### config.mk
export PLATFORM = ihp-sg13g2
export DESIGN_NAME = draw_object_plotter
export DESIGN_NICKNAME = d
export VERILOG_FILES = /design/src/rtl/draw_object_plotter_pkg.sv /design/src/rtl/draw_object_plotter_raster.sv /design/src/rtl/draw_object_plotter.sv
export SDC_FILE = /design/constraint.sdc
export NUM_CORES = 1
export LEC_CHECK = 0
export ABC_AREA = 1
export BUFFER_PORTS_ARGS = -buffer_cell sg13g2_buf_2
export CORE_AREA = 25 25 141 144
export CTS_CLUSTER_DIAMETER = 40
export DETAILED_ROUTE_END_ITERATION = 6
export DIE_AREA = 0 0 166 169
export GPL_TIMING_DRIVEN = 0
export HOLD_SLACK_MARGIN = 0.1
export PLACE_DENSITY = 0.87
export SLEW_MARGIN = 20
export SYNTH_ARGS = -nofsm -noshare
export SYNTH_HDL_FRONTEND = slang
export SYNTH_HIERARCHICAL = 1
export SYNTH_SLANG_ARGS = --single-unit
### constraint.sdc
create_clock -name clk -period 3.3 [get_ports clk]
set_input_delay 0.66 -clock clk [delete_from_list [all_inputs] [get_ports clk]]
set_output_delay 0.66 -clock clk [all_outputs]
set_load 0.02 [all_outputs]
### src/rtl/draw_object_plotter_pkg.sv
`default_nettype none
// ============================================================================
// Module      : draw_object_plotter_pkg
// Description : Object-select codes, screen bounds and plotter state encodings
//               shared by the draw sequencer and the object plotter.
// Revision    : 1.0 - initial release
// ============================================================================
package draw_object_plotter_pkg;

    localparam logic [3:0] OBJ_PLAYER = 4'd0;
    localparam logic [3:0] OBJ_ENEMY1 = 4'd1;
    localparam logic [3:0] OBJ_ENEMY2 = 4'd2;
    localparam logic [3:0] OBJ_ENEMY3 = 4'd3;
    localparam logic [3:0] OBJ_ENEMY4 = 4'd4;
    localparam logic [3:0] OBJ_BULLET = 4'd5;

    localparam int SCREEN_W = 160;
    localparam int SCREEN_H = 120;
    localparam logic [8:0] X_LAST = 9'(SCREEN_W - 1);
    localparam logic [7:0] Y_LAST = 8'(SCREEN_H - 1);

    localparam int STATE_W = 2;
    localparam logic [STATE_W-1:0] S_LOAD = 2'd0;
    localparam logic [STATE_W-1:0] S_PLOT = 2'd1;
    localparam logic [STATE_W-1:0] S_DONE = 2'd2;

    // Full-width sums are tested so wrapped low bits never sneak back on screen.
    function automatic logic on_screen(input logic [8:0] xs, input logic [7:0] ys);
        return (xs <= X_LAST) && (ys <= Y_LAST);
    endfunction

endpackage
`default_nettype wire

### src/rtl/draw_object_plotter_raster.sv
`default_nettype none
// ============================================================================
// Module      : rect_raster_counter
// Description : Column/row scan over a W x H rectangle with last-pixel flag.
// Revision    : 1.0 - initial release
// ============================================================================
module rect_raster_counter (
    input  logic       clk,
    input  logic       resetn,
    input  logic       start,
    input  logic [7:0] W,
    input  logic [6:0] H,
    output logic [7:0] cx,
    output logic [6:0] cy,
    output logic       last
);

    logic [7:0] r_cx;
    logic [6:0] r_cy;
    logic       w_row_end;

    assign w_row_end = (r_cx == W - 8'd1);
    assign last      = w_row_end && (r_cy == H - 7'd1);
    assign cx        = r_cx;
    assign cy        = r_cy;

    always_ff @(posedge clk) begin
        if (!resetn || start) begin
            r_cx <= '0;
            r_cy <= '0;
        end else if (w_row_end) begin
            r_cx <= '0;
            r_cy <= r_cy + 7'd1;
        end else begin
            r_cx <= r_cx + 8'd1;
        end
    end

endmodule
`default_nettype wire

### src/rtl/draw_object_plotter.sv
`default_nettype none
// ============================================================================
// Module      : draw_object_plotter
// Description : Latches one selected object and streams its pixels, one per
//               clock, to the 160x120 VGA adapter; pulses done when finished.
// Revision    : 1.0 - initial release
// ============================================================================
module draw_object_plotter
    import draw_object_plotter_pkg::*;
#(
    parameter int         PLAYER_W   = 8,
    parameter int         PLAYER_H   = 8,
    parameter int         ENEMY_W    = 8,
    parameter int         ENEMY_H    = 8,
    parameter int         BULLET_W   = 2,
    parameter int         BULLET_H   = 4,
    parameter logic [2:0] PLAYER_COL = 3'b010,
    parameter logic [2:0] ENEMY_COL  = 3'b100,
    parameter logic [2:0] BULLET_COL = 3'b111
) (
    input  logic        clk,
    input  logic        resetn,
    input  logic [3:0]  mainDrawSignal,
    input  logic [7:0]  playerX,
    input  logic [6:0]  playerY,
    input  logic [31:0] enemyX,
    input  logic [27:0] enemyY,
    input  logic [3:0]  enemyAlive,
    input  logic [7:0]  bulletX,
    input  logic [6:0]  bulletY,
    input  logic        bulletActive,
    output logic [7:0]  x,
    output logic [6:0]  y,
    output logic [2:0]  colour,
    output logic        plot,
    output logic        done
);

    logic [STATE_W-1:0] r_state;
    logic [STATE_W-1:0] w_state_nxt;

    logic [7:0] r_base_x;
    logic [6:0] r_base_y;
    logic [7:0] r_w;
    logic [6:0] r_h;
    logic [2:0] r_col;

    logic [7:0] w_sel_x;
    logic [6:0] w_sel_y;
    logic [7:0] w_sel_w;
    logic [6:0] w_sel_h;
    logic [2:0] w_sel_col;
    logic       w_sel_valid;
    logic [1:0] w_enemy_idx;
    logic [4:0] w_ex_lsb;
    logic [4:0] w_ey_lsb;

    logic [7:0] w_cx;
    logic [6:0] w_cy;
    logic       w_last;
    logic       w_start;
    logic       w_row_end;
    logic [7:0] w_ncx;
    logic [6:0] w_ncy;
    logic [8:0] w_xs;
    logic [7:0] w_ys;

    logic [7:0] r_x;
    logic [6:0] r_y;
    logic [2:0] r_colour;
    logic       r_plot;
    logic       r_done;
    logic [7:0] w_x_nxt;
    logic [6:0] w_y_nxt;
    logic [2:0] w_col_nxt;
    logic       w_plot_nxt;
    logic       w_done_nxt;

    // Enemy n occupies byte n-1 of enemyX and 7-bit field n-1 of enemyY.
    assign w_enemy_idx = mainDrawSignal[1:0] - 2'd1;
    assign w_ex_lsb    = {w_enemy_idx, 3'b000};
    assign w_ey_lsb    = {w_enemy_idx, 3'b000} - {3'b000, w_enemy_idx};

    always_comb begin
        w_sel_x     = '0;
        w_sel_y     = '0;
        w_sel_w     = '0;
        w_sel_h     = '0;
        w_sel_col   = '0;
        w_sel_valid = 1'b0;
        case (mainDrawSignal)
            OBJ_PLAYER: begin
                w_sel_x     = playerX;
                w_sel_y     = playerY;
                w_sel_w     = 8'(PLAYER_W);
                w_sel_h     = 7'(PLAYER_H);
                w_sel_col   = PLAYER_COL;
                w_sel_valid = 1'b1;
            end
            OBJ_ENEMY1, OBJ_ENEMY2, OBJ_ENEMY3, OBJ_ENEMY4: begin
                w_sel_x     = enemyX[w_ex_lsb +: 8];
                w_sel_y     = enemyY[w_ey_lsb +: 7];
                w_sel_w     = 8'(ENEMY_W);
                w_sel_h     = 7'(ENEMY_H);
                w_sel_col   = ENEMY_COL;
                w_sel_valid = enemyAlive[w_enemy_idx];
            end
            OBJ_BULLET: begin
                w_sel_x     = bulletX;
                w_sel_y     = bulletY;
                w_sel_w     = 8'(BULLET_W);
                w_sel_h     = 7'(BULLET_H);
                w_sel_col   = BULLET_COL;
                w_sel_valid = bulletActive;
            end
            default: ;
        endcase
    end

    assign w_start = (r_state == S_LOAD);

    rect_raster_counter u_raster (
        .clk    (clk),
        .resetn (resetn),
        .start  (w_start),
        .W      (r_w),
        .H      (r_h),
        .cx     (w_cx),
        .cy     (w_cy),
        .last   (w_last)
    );

    // Outputs are registered, so each edge loads the pixel the counter moves to.
    assign w_row_end = (w_cx == r_w - 8'd1);
    assign w_ncx     = w_row_end ? 8'd0 : w_cx + 8'd1;
    assign w_ncy     = w_row_end ? w_cy + 7'd1 : w_cy;

    always_ff @(posedge clk) begin
        if (!resetn) begin
            r_state <= S_LOAD;
        end else begin
            r_state <= w_state_nxt;
        end
    end

    always_comb begin
        w_state_nxt = r_state;
        case (r_state)
            S_LOAD:  w_state_nxt = w_sel_valid ? S_PLOT : S_DONE;
            S_PLOT:  w_state_nxt = w_last ? S_DONE : S_PLOT;
            S_DONE:  w_state_nxt = S_LOAD;
            default: w_state_nxt = S_LOAD;
        endcase
    end

    always_comb begin
        w_x_nxt    = r_x;
        w_y_nxt    = r_y;
        w_col_nxt  = r_colour;
        w_plot_nxt = 1'b0;
        w_done_nxt = 1'b0;
        w_xs       = '0;
        w_ys       = '0;
        case (r_state)
            S_LOAD: begin
                if (w_sel_valid) begin
                    w_xs       = {1'b0, w_sel_x};
                    w_ys       = {1'b0, w_sel_y};
                    w_x_nxt    = w_xs[7:0];
                    w_y_nxt    = w_ys[6:0];
                    w_col_nxt  = w_sel_col;
                    w_plot_nxt = on_screen(w_xs, w_ys);
                end else begin
                    w_done_nxt = 1'b1;
                end
            end
            S_PLOT: begin
                if (w_last) begin
                    w_done_nxt = 1'b1;
                end else begin
                    w_xs       = {1'b0, r_base_x} + {1'b0, w_ncx};
                    w_ys       = {1'b0, r_base_y} + {1'b0, w_ncy};
                    w_x_nxt    = w_xs[7:0];
                    w_y_nxt    = w_ys[6:0];
                    w_col_nxt  = r_col;
                    w_plot_nxt = on_screen(w_xs, w_ys);
                end
            end
            default: ;
        endcase
    end

    always_ff @(posedge clk) begin
        if (!resetn) begin
            r_base_x <= '0;
            r_base_y <= '0;
            r_w      <= '0;
            r_h      <= '0;
            r_col    <= '0;
        end else if (r_state == S_LOAD) begin
            r_base_x <= w_sel_x;
            r_base_y <= w_sel_y;
            r_w      <= w_sel_w;
            r_h      <= w_sel_h;
            r_col    <= w_sel_col;
        end
    end

    always_ff @(posedge clk) begin
        if (!resetn) begin
            r_x      <= '0;
            r_y      <= '0;
            r_colour <= '0;
            r_plot   <= 1'b0;
            r_done   <= 1'b0;
        end else begin
            r_x      <= w_x_nxt;
            r_y      <= w_y_nxt;
            r_colour <= w_col_nxt;
            r_plot   <= w_plot_nxt;
            r_done   <= w_done_nxt;
        end
    end

    assign x      = r_x;
    assign y      = r_y;
    assign colour = r_colour;
    assign plot   = r_plot;
    assign done   = r_done;

endmodule
`default_nettype wire

==> flow_summary.toml, run 1 <==
[placed_design]
place_congestion = 0.615
placedCellCount = 849
dpl_cell_area_um2 = 9670
port-buffer-count = 120
pre_cts_slack_ns = 0.173
dp_hpwl_um = 17600

[synth]
yosys-top-cells-area = "dfrbpq_1 34%, nand2_1 9.4%, a21oi_1 9.1%"
seq_area_frac_synth = 0.343
synth_comb_area_leader = "simple AND/OR/NAND/NOR gates"
syn_inst = 629
synthXorXnorAreaFrac = 0.0721
synthMuxAreaShare = 0
netlist_area_um2 = 7850
synth_top_cell_area_share = 0.343
yosysTopAreaCell = "dfrbpq_1"
ys_seq_elements = 55
yosys.area_share.simple = 0.299
synth_common_cells = "102 x nand2_1, 79 x a21oi_1, 61 x nor2_1"
syn_avg_cell_area_um2 = 12.5
synth_compound_area_frac = 0.217
yosysMostFrequentCell = "nand2_1"
synth_cell_type_count = 32
synth_warnings = 4
synth_ff_type = "dfrbpq_1"

[floorplanning]
die-area_um2 = 28100
num_rows = 31
die_w_um = 166
nWellTaps = 0
die_h_um = 169
boundaryPins = 121
start_util = 0.582
core-area_um2 = 13500

[worst_setup_path]
r2r_slack_ns = 0.34
start_kind = "flip-flop"
crit_arrival_ns = 3.07
worstSetupPathType = "flip-flop to flip-flop"
endpoint_kind = "flip-flop"
path_max_fanout = 8
required_ns = 3.41

[routing]
wl_per_cell_um = 23.9
first_pass_iters = 5
drc = 0
ant_nets = 0
wl_um = 20500
drt-initial-drc-count = 293
vias = 4998
viasPerCell = 5.82

[global_routing]
metal2_usage = 0.244
track_usage = 0.0976
use_metal4 = 0.00112
use_metal3 = 0.156
grt-ovfl-total = 0
grt_max_degree = 9
antenna_found_initial = 0
grt_pass1_vias = 4819
top_usage_layer = "Metal2"
grt_pass1_wl_um = 31700

[cells_and_area]
drive_gt1_frac = 0.204
fin_nets = 961
stdcell_count = 859
fillCellCount = 666
num_antenna_cells = 0
design_area_um2 = 9820
areaGrowthSynthToFinish_pct = 25.0

[timing]
hold_viol = 0
finClkSkew_ns = 0.00542
drv_fanout = 0
fin_ws_ns = 0.338
finalMaxSlewViolations = 0
timing.final.crit_period_ns = 2.96
period_share = 0.898
worstMarginPinSlew_ns = 0.359
rsz0062_at_grt = "false"
timing.fmax_ghz = 0.338
finalSetupViolCount = 0
tns_ns = 0
slew_headroom = 0.857

[clock_tree]
cts_hold_buf = 0
cts_tree = "built"
root_buffer = "buf_4"
clock-sinks = 55
htree_levels = 3
clkTransAtPathRegs_ns = 0.05
cts_setup_buffers = 0
clock_path_buffers = 2
cts_buffers = 9
clk_latency_ns = 0.24

[power]
power_switching_mw = 0.396
p_int_mw = 1.22
ir_drop_uv = 2780
p_leak_nw = 279
power.total_mw = 1.62
p_seq_frac = 0.623
clkPwrFrac = 0.150
pwr-share-comb = 0.226
switching_share = 0.245
p_per_area_nw_per_um2 = 165

[flow_run]
drv_cap = 0

[status]
outcome = "finished clean"

[hold_path]
hold_path.class = "flip-flop to flip-flop"
flip-flops by register name, indices dropped and copies added, names as in the netlist:
register,cells
r_base_y,7
r_col,3
u_raster/cx,8
y,7
r_w,1
x,8
colour,3
r_base_x,8
u_raster/cy,7
r_state,2
plot,1
layout by cell type, fill, tap and decap left out:
master	Yosys	final
nand2b_1	14	14
a21oi_1	79	79
nand2b_2	1	1
inv_2	1	1
inv_1	57	58
a21o_1	2	2
nor2b_2	4	4
nor4_2	1	2
o21ai_1	42	42
nor2b_1	10	10
a22oi_1	28	28
nor4_1	3	2
nand3_1	37	37
nand4_1	4	4
nand2_1	102	102
a221oi_1	16	16
dfrbpq_1	55	55
buf_2	1	122
a21oi_2	3	3
tielo	1	22
buf_4	1	10
nand3b_1	3	3
nor3_1	9	9
nor2_1	61	61
nor2_2	9	9
tiehi	2	55
buf_1	20	45
inv_4	3	3
xor2_1	13	13
or3_1	1	1
nand2_2	20	20
xnor2_1	26	26
worst paths after layout:
| check | start | to | cells after the start |
|---|---|---|---|
| worst max-delay path | r_col[0] | x[0] | 18 |
| worst min-delay path | x[0] | x[0] | 2 |
| worst max register to register | r_col[0] | x[0] | 18 |
| worst min register to register | x[0] | x[0] | 2 |
logic make-up (layout without fill, tap and decap cells):
| group | after synthesis | count (layout) |
|---|---|---|
| AOI/OAI and AO/OA | 170 | 170 |
| buffers and inverters | 83 | 239 |
| other | 3 | 77 |
| xor gates and xnor gates | 39 | 39 |
| and+or+nand+nor | 279 | 279 |
| DFF | 55 | 55 |
final cells by class:
type                       instances  area (µm²)  area share
multi-input combinational        488        4630       0.472
sequential                        55        2690       0.274
timing repair buffer             146        1280       0.130
tie                               77         559      0.0569
inverter                          61         350      0.0357
buffer                            22         169      0.0172
clock buffer                       9         131      0.0133
clock inverter                     1        5.44    0.000555
worst max-delay path: stages, from the launching register on:
cell	delay [ns]
dfrbpq_1	0.23
buf_2	0.18
nor2_2	0.13
nand3_1	0.20
nand3_1	0.10
nand2_1	0.08
nor2_1	0.09
nand2_1	0.07
nor2_2	0.16
nand2_2	0.08
buf_1	0.16
nor4_2	0.19
nand2b_1	0.14
nand2_1	0.17
inv_1	0.21
buf_4	0.15
buf_1	0.19
o21ai_1	0.18
a21oi_1	0.10
power by group through the flow:
| stage | Sequential, mW | Combinational [mW] | Clock (mW) |
|---|---|---|---|
| global route | 1.01 | 0.403 | 0.272 |
| CTS | 1.01 | 0.359 | 0.247 |
| finish | 1.01 | 0.366 | 0.243 |
| detailed placement | 1.02 | 0.357 | 0 |
| floorplan | 1.03 | 0.206 | 0 |
| global placement | 1.02 | 0.324 | 0 |
per-stage QoR:
step / util / hold slack (ns)
6_report: 0.727 / 0.301
2_1_floorplan: - / 0.287
5_1_grt: 0.727 / 0.326
4_1_cts: 0.726 / 0.305
3_3_place_gp: 0.702 / 0.290
3_5_place_dp: 0.716 / 0.291
layer usage:
layer,wire (µm),part of all wire
Metal2,9560,0.47
Metal3,9510,0.46
Metal4,1470,0.072
Metal5,0,0
timing repair:
item / in CTS / in global routing
resized for setup: 0 / 2
hold endpoints to repair: 0 / 0
setup endpoints to repair: 0 / 11
Power figures use the tool's default switching activity.
==> run 2, diff against run 1 <==
RECOVER_POWER = 100   (was not set)
==> flow_summary.toml, run 2 (synthesis results as in run 1) <==
[timing]
tns_ns = 0
finalSetupViolCount = 0
rsz0062_at_grt = "false"
hold_slack_ns = 0.299
timing.final.crit_period_ns = 2.94
slew_headroom = 0.873
period_share = 0.890
finClkSkew_ns = 0.00486
timing.fmax_ghz = 0.340
drv_fanout = 0
hold_viol = 0
worstMarginPinSlew_ns = 0.320
finalMaxSlewViolations = 0

[status]
outcome = "finished clean"

[clock_tree]
clk_latency_ns = 0.23
clock-sinks = 55
htree_levels = 3
cts_setup_buffers = 0
clkTransAtPathRegs_ns = 0.05
root_buffer = "buf_4"
clock_path_buffers = 2
cts_buffers = 9
cts_tree = "built"

[power]
p_seq_frac = 0.625
switching_share = 0.245
power.total_mw = 1.61
p_per_area_nw_per_um2 = 165
power_switching_mw = 0.395
ir_drop_uv = 2790
clkPwrFrac = 0.151
p_leak_nw = 278
p_int_mw = 1.22
pwr-share-comb = 0.224

[global_routing]
track_usage = 0.0976
grt-ovfl-total = 0
top_usage_layer = "Metal2"
grt_pass1_vias = 4819
antenna_found_initial = 0
metal2_usage = 0.244
grt_pass1_wl_um = 31700
use_metal4 = 0.00112
use_metal3 = 0.156
grt_max_degree = 9

[worst_setup_path]
cp_num_buf_inv = 5
start_kind = "flip-flop"
worstSetupPathType = "flip-flop to flip-flop"
r2r_start = "r_col[0]"
path_max_fanout = 8
path_cells = "buf_2 > nor2_2 > nand3_1 > nor2_2 > nand2_1 > nand2_1 > xnor2_1 > nor2_2 > nand2_2 > buf_1 > nor4_2 > nand2b_1 > nand2_1 > inv_1 > buf_4 > buf_1 > o21ai_1 > a21oi_1"
slowest_delay_ns = 0.22
critPathTopFamily = "simple AND/OR/NAND/NOR gates"
endpoint_kind = "flip-flop"
cp-startpoint = "r_col[0]"
crit_arrival_ns = 3.04
slowest_stage = "dfrbpq_1"
required_ns = 3.41

[flow_run]
drv_cap = 0

[routing]
wl_per_cell_um = 23.9
vias = 5051
drt-initial-drc-count = 361
ant_nets = 0
viasPerCell = 5.88
first_pass_iters = 5
wl_um = 20600
drc = 0

[cells_and_area]
fin_nets = 961
final_core_util = 0.724
num_antenna_cells = 0
areaGrowthSynthToFinish_pct = 24.4
design_area_um2 = 9770
layout_commonest_cell = "nand2_1"
drive_gt1_frac = 0.175
fillCellCount = 682
layout_common_cells = "103 x nand2_1, 99 x buf_2, 79 x a21oi_1"

[floorplanning]
start_util = 0.582
core-area_um2 = 13500
die_h_um = 169
boundaryPins = 121
die-area_um2 = 28100
num_rows = 31
nWellTaps = 0
die_w_um = 166

[placed_design]
dp_hpwl_um = 17600
port-buffer-count = 120
place_congestion = 0.615
dpl_cell_area_um2 = 9670

[hold_path]
min-delay-start = "x[0]"
hold_path.class = "flip-flop to flip-flop"
==> run 2: cell count changes in the layout (fill, tap and decap cells not counted) <==
cell and change:
buf_1 +23, buf_2 -23, nand2_1 +1, nand2_2 -1
nor2_1 +1, nor2_2 -1
==> run 2: cell type report <==
cell class / instances / area (µm²) / share of cell area
Timing Repair Buffer: 146 / 1240 / 0.127
Sequential cell: 55 / 2690 / 0.276
Tie cell: 77 / 559 / 0.0572
Buffer: 22 / 167 / 0.0171
Multi-Input combinational cell: 488 / 4620 / 0.473
Inverter: 61 / 350 / 0.0359
Clock buffer: 9 / 131 / 0.0134
Clock inverter: 1 / 5.44 / 0.000557
==> run 2: repair_timing <==
item	4_1_cts	5_1_grt
endpoints found under the setup margin	0	11
resized for setup	0	2
hold buffers	0	0
==> run 2: worst paths after layout <==
kind                            endpoint  slack, ns  depth (start not counted)
worst min-delay path                x[0]       0.30                          2
worst max register to register      x[0]       0.36                         18
worst min register to register      x[0]       0.30                          2
worst max-delay path                x[0]       0.36                         18
==> run 2: metrics by stage <==
stage,cells,setup WS (ns)
after floorplan,703,1.37
after CTS,859,0.139
after detailed placement,849,0.173
final,859,0.362
after global placement,823,0.640
after global routing,859,0.0450
==> run 2: per-layer routing <==
| metal | routed length (µm) | share of wire |
|---|---|---|
| Metal3 | 9410 | 0.46 |
| Metal4 | 1300 | 0.063 |
| Metal2 | 9710 | 0.47 |
| Metal5 | 133 | 0.0065 |
==> run 2: power groups by stage <==
stage | combinational, mW | clock, mW | sequential (mW)
2_1_floorplan | 0.206 | 0 | 1.03
3_3_place_gp | 0.324 | 0 | 1.02
3_5_place_dp | 0.357 | 0 | 1.02
4_1_cts | 0.359 | 0.247 | 1.01
5_1_grt | 0.398 | 0.272 | 1.01
6_report | 0.361 | 0.243 | 1.01
==> run 2: tightest hold or removal path, cell delays in order (launching register included) <==
cell and delay (ns):
dfrbpq_1 0.18, inv_1 0.03, a21oi_1 0.05
==> run 3, diff against run 2 <==
CORE_AREA = 25 25 140 143   (was 25 25 141 144)
CTS_BUF_LIST = sg13g2_buf_2   (was not set)
DIE_AREA = 0 0 165 168   (was 0 0 166 169)
PLACE_DENSITY = 0.88   (was 0.87)
==> flow_summary.toml, run 3 (synthesis results as in run 1) <==
[clock_tree]
root_buffer = "buf_2"
htree_levels = 3
clk_latency_ns = 0.28
cts_hold_buf = 0
clock_path_buffers = 2
cts_tree = "built"
cts_setup_buffers = 0
cts_buffers = 9
clkTransAtPathRegs_ns = 0.10
clock-sinks = 55

[floorplanning]
start_util = 0.606
die-area_um2 = 27700
die_w_um = 165
boundaryPins = 121
num_rows = 30
nWellTaps = 0
die_h_um = 168
core-area_um2 = 13000

[placed_design]
dp_hpwl_um = 17800
place_congestion = 0.618
port-buffer-count = 120

[routing]
drt-initial-drc-count = 440
wl_per_cell_um = 24.6
drc = 0
viasPerCell = 5.83
metal2_length_um = 10500
metal4WireLength_um = 1430
ant_nets = 0
routed-wl-metal3_um = 9150
vias = 5007
first_pass_iters = 5
wl_um = 21100

[hold_path]
min_to = "x[0]"
min-delay-start = "x[0]"
min_path_cells = 2
hold_path.class = "flip-flop to flip-flop"

[worst_setup_path]
r2r_start = "r_col[0]"
worstSetupPathType = "flip-flop to flip-flop"
slowest_delay_ns = 0.23
required_ns = 3.45
r2r_slack_ns = 0.36
critPathTopFamily = "simple AND/OR/NAND/NOR gates"
endpoint_kind = "flip-flop"
rr_worst_depth = 19
start_kind = "flip-flop"
crit_arrival_ns = 3.09
r2r_end = "y[5]"
slowest_stage = "buf_1"
path_max_fanout = 8
cp_num_buf_inv = 5
path_cells = "buf_1 > nor2_2 > nand3_1 > nor2_2 > nand2_1 > nand2_1 > xnor2_1 > nor2_2 > nand2_1 > buf_1 > nor4_2 > nand2b_1 > nand2_1 > inv_1 > buf_1 > buf_1 > a21oi_1 > o21ai_1 > a21oi_1"

[cells_and_area]
fin_nets = 961
num_antenna_cells = 0
layout_commonest_cell = "buf_2"
areaGrowthSynthToFinish_pct = 23.5
layout_common_cells = "107 x buf_2, 104 x nand2_1, 80 x a21oi_1"
drive_gt1_frac = 0.170

[global_routing]
antenna_found_initial = 0
grt_pass1_vias = 4956
grt_pass1_wl_um = 32800
track_usage = 0.104
grt-ovfl-total = 0
grt_max_degree = 9

[power]
switching_share = 0.258
p_seq_frac = 0.638
p_per_area_nw_per_um2 = 161
p_leak_nw = 249
clkPwrFrac = 0.131
ir_drop_uv = 3380
pwr-share-comb = 0.231
power_switching_mw = 0.404
p_int_mw = 1.16

[timing]
hold_slack_ns = 0.307
slew_headroom = 0.857
rsz0062_at_grt = "false"
worstMarginPinSlew_ns = 0.357
drv_fanout = 0
hold_viol = 0
tns_ns = 0
finalSetupViolCount = 0
finClkSkew_ns = 0.0143
timing.final.crit_period_ns = 2.94
period_share = 0.890
timing.fmax_ghz = 0.340
finalMaxSlewViolations = 0

[flow_run]
drv_cap = 0

[status]
outcome = "finished clean"
run 3: area by class of cell:
| cell class | instances | area, µm² |
|---|---|---|
| multi-input cells | 488 | 4610 |
| fillers | 629 | 3260 |
| flip-flops and latches | 55 | 2690 |
| repair buffers | 146 | 1240 |
| tie cells | 77 | 559 |
| inverters | 61 | 350 |
| plain buffers | 22 | 160 |
| clock buffers | 9 | 81.6 |
| clock inverters | 1 | 5.44 |
run 3: tightest hold or removal path, delay by kind of cell (launching register included):
family,cells,cell delay (ns)
flip-flops,1,0.21
buffers and inverters,1,0.03
AO/OA/AOI/OAI,1,0.05
run 3: timing repair:
| action | CTS | global route |
|---|---|---|
| resized for setup | 0 | 1 |
| endpoints found under the hold margin | 0 | 0 |
| endpoints found under the setup margin | 0 | 3 |
run 3: how the worst max path moves through the flow:
stage	start	endpoint	cells past startpoint
after CTS	r_col[0]	x[0]	18
after detailed placement	r_col[0]	x[0]	18
after global routing	r_col[0]	x[0]	18
after floorplan	r_col[0]	x[4]	15
final	r_col[0]	y[5]	19
after global placement	r_col[0]	x[4]	15
run 3: power by group through the flow:
stage	registers [mW]	clock network [mW]	logic, mW
CTS	0.997	0.209	0.361
global placement	1.02	0	0.327
detailed placement	1.02	0	0.359
global route	1.00	0.230	0.399
finish	0.997	0.205	0.361
floorplan	1.03	0	0.206
run 3: through the flow:
stage	power [mW]	setup WS (ns)	utilization	instances	instance area (µm²)
floorplan	1.24	1.37	-	703	8390
global placement	1.35	0.713	0.732	823	9480
detailed placement	1.38	0.373	0.746	849	9670
CTS	1.57	0.319	0.753	859	9750
global route	1.63	0.0552	0.749	859	9700
finish	1.56	0.362	0.749	859	9700
run 3: metal layers:
layer | part of all wire | vias to the layer above | track usage
Metal1 | - | 2548 | -
Metal3 | 0.43 | 280 | 0.164
Metal2 | 0.50 | 2173 | 0.258
Metal5 | 0.0019 | - | 0
Metal4 | 0.068 | 6 | 0.00385
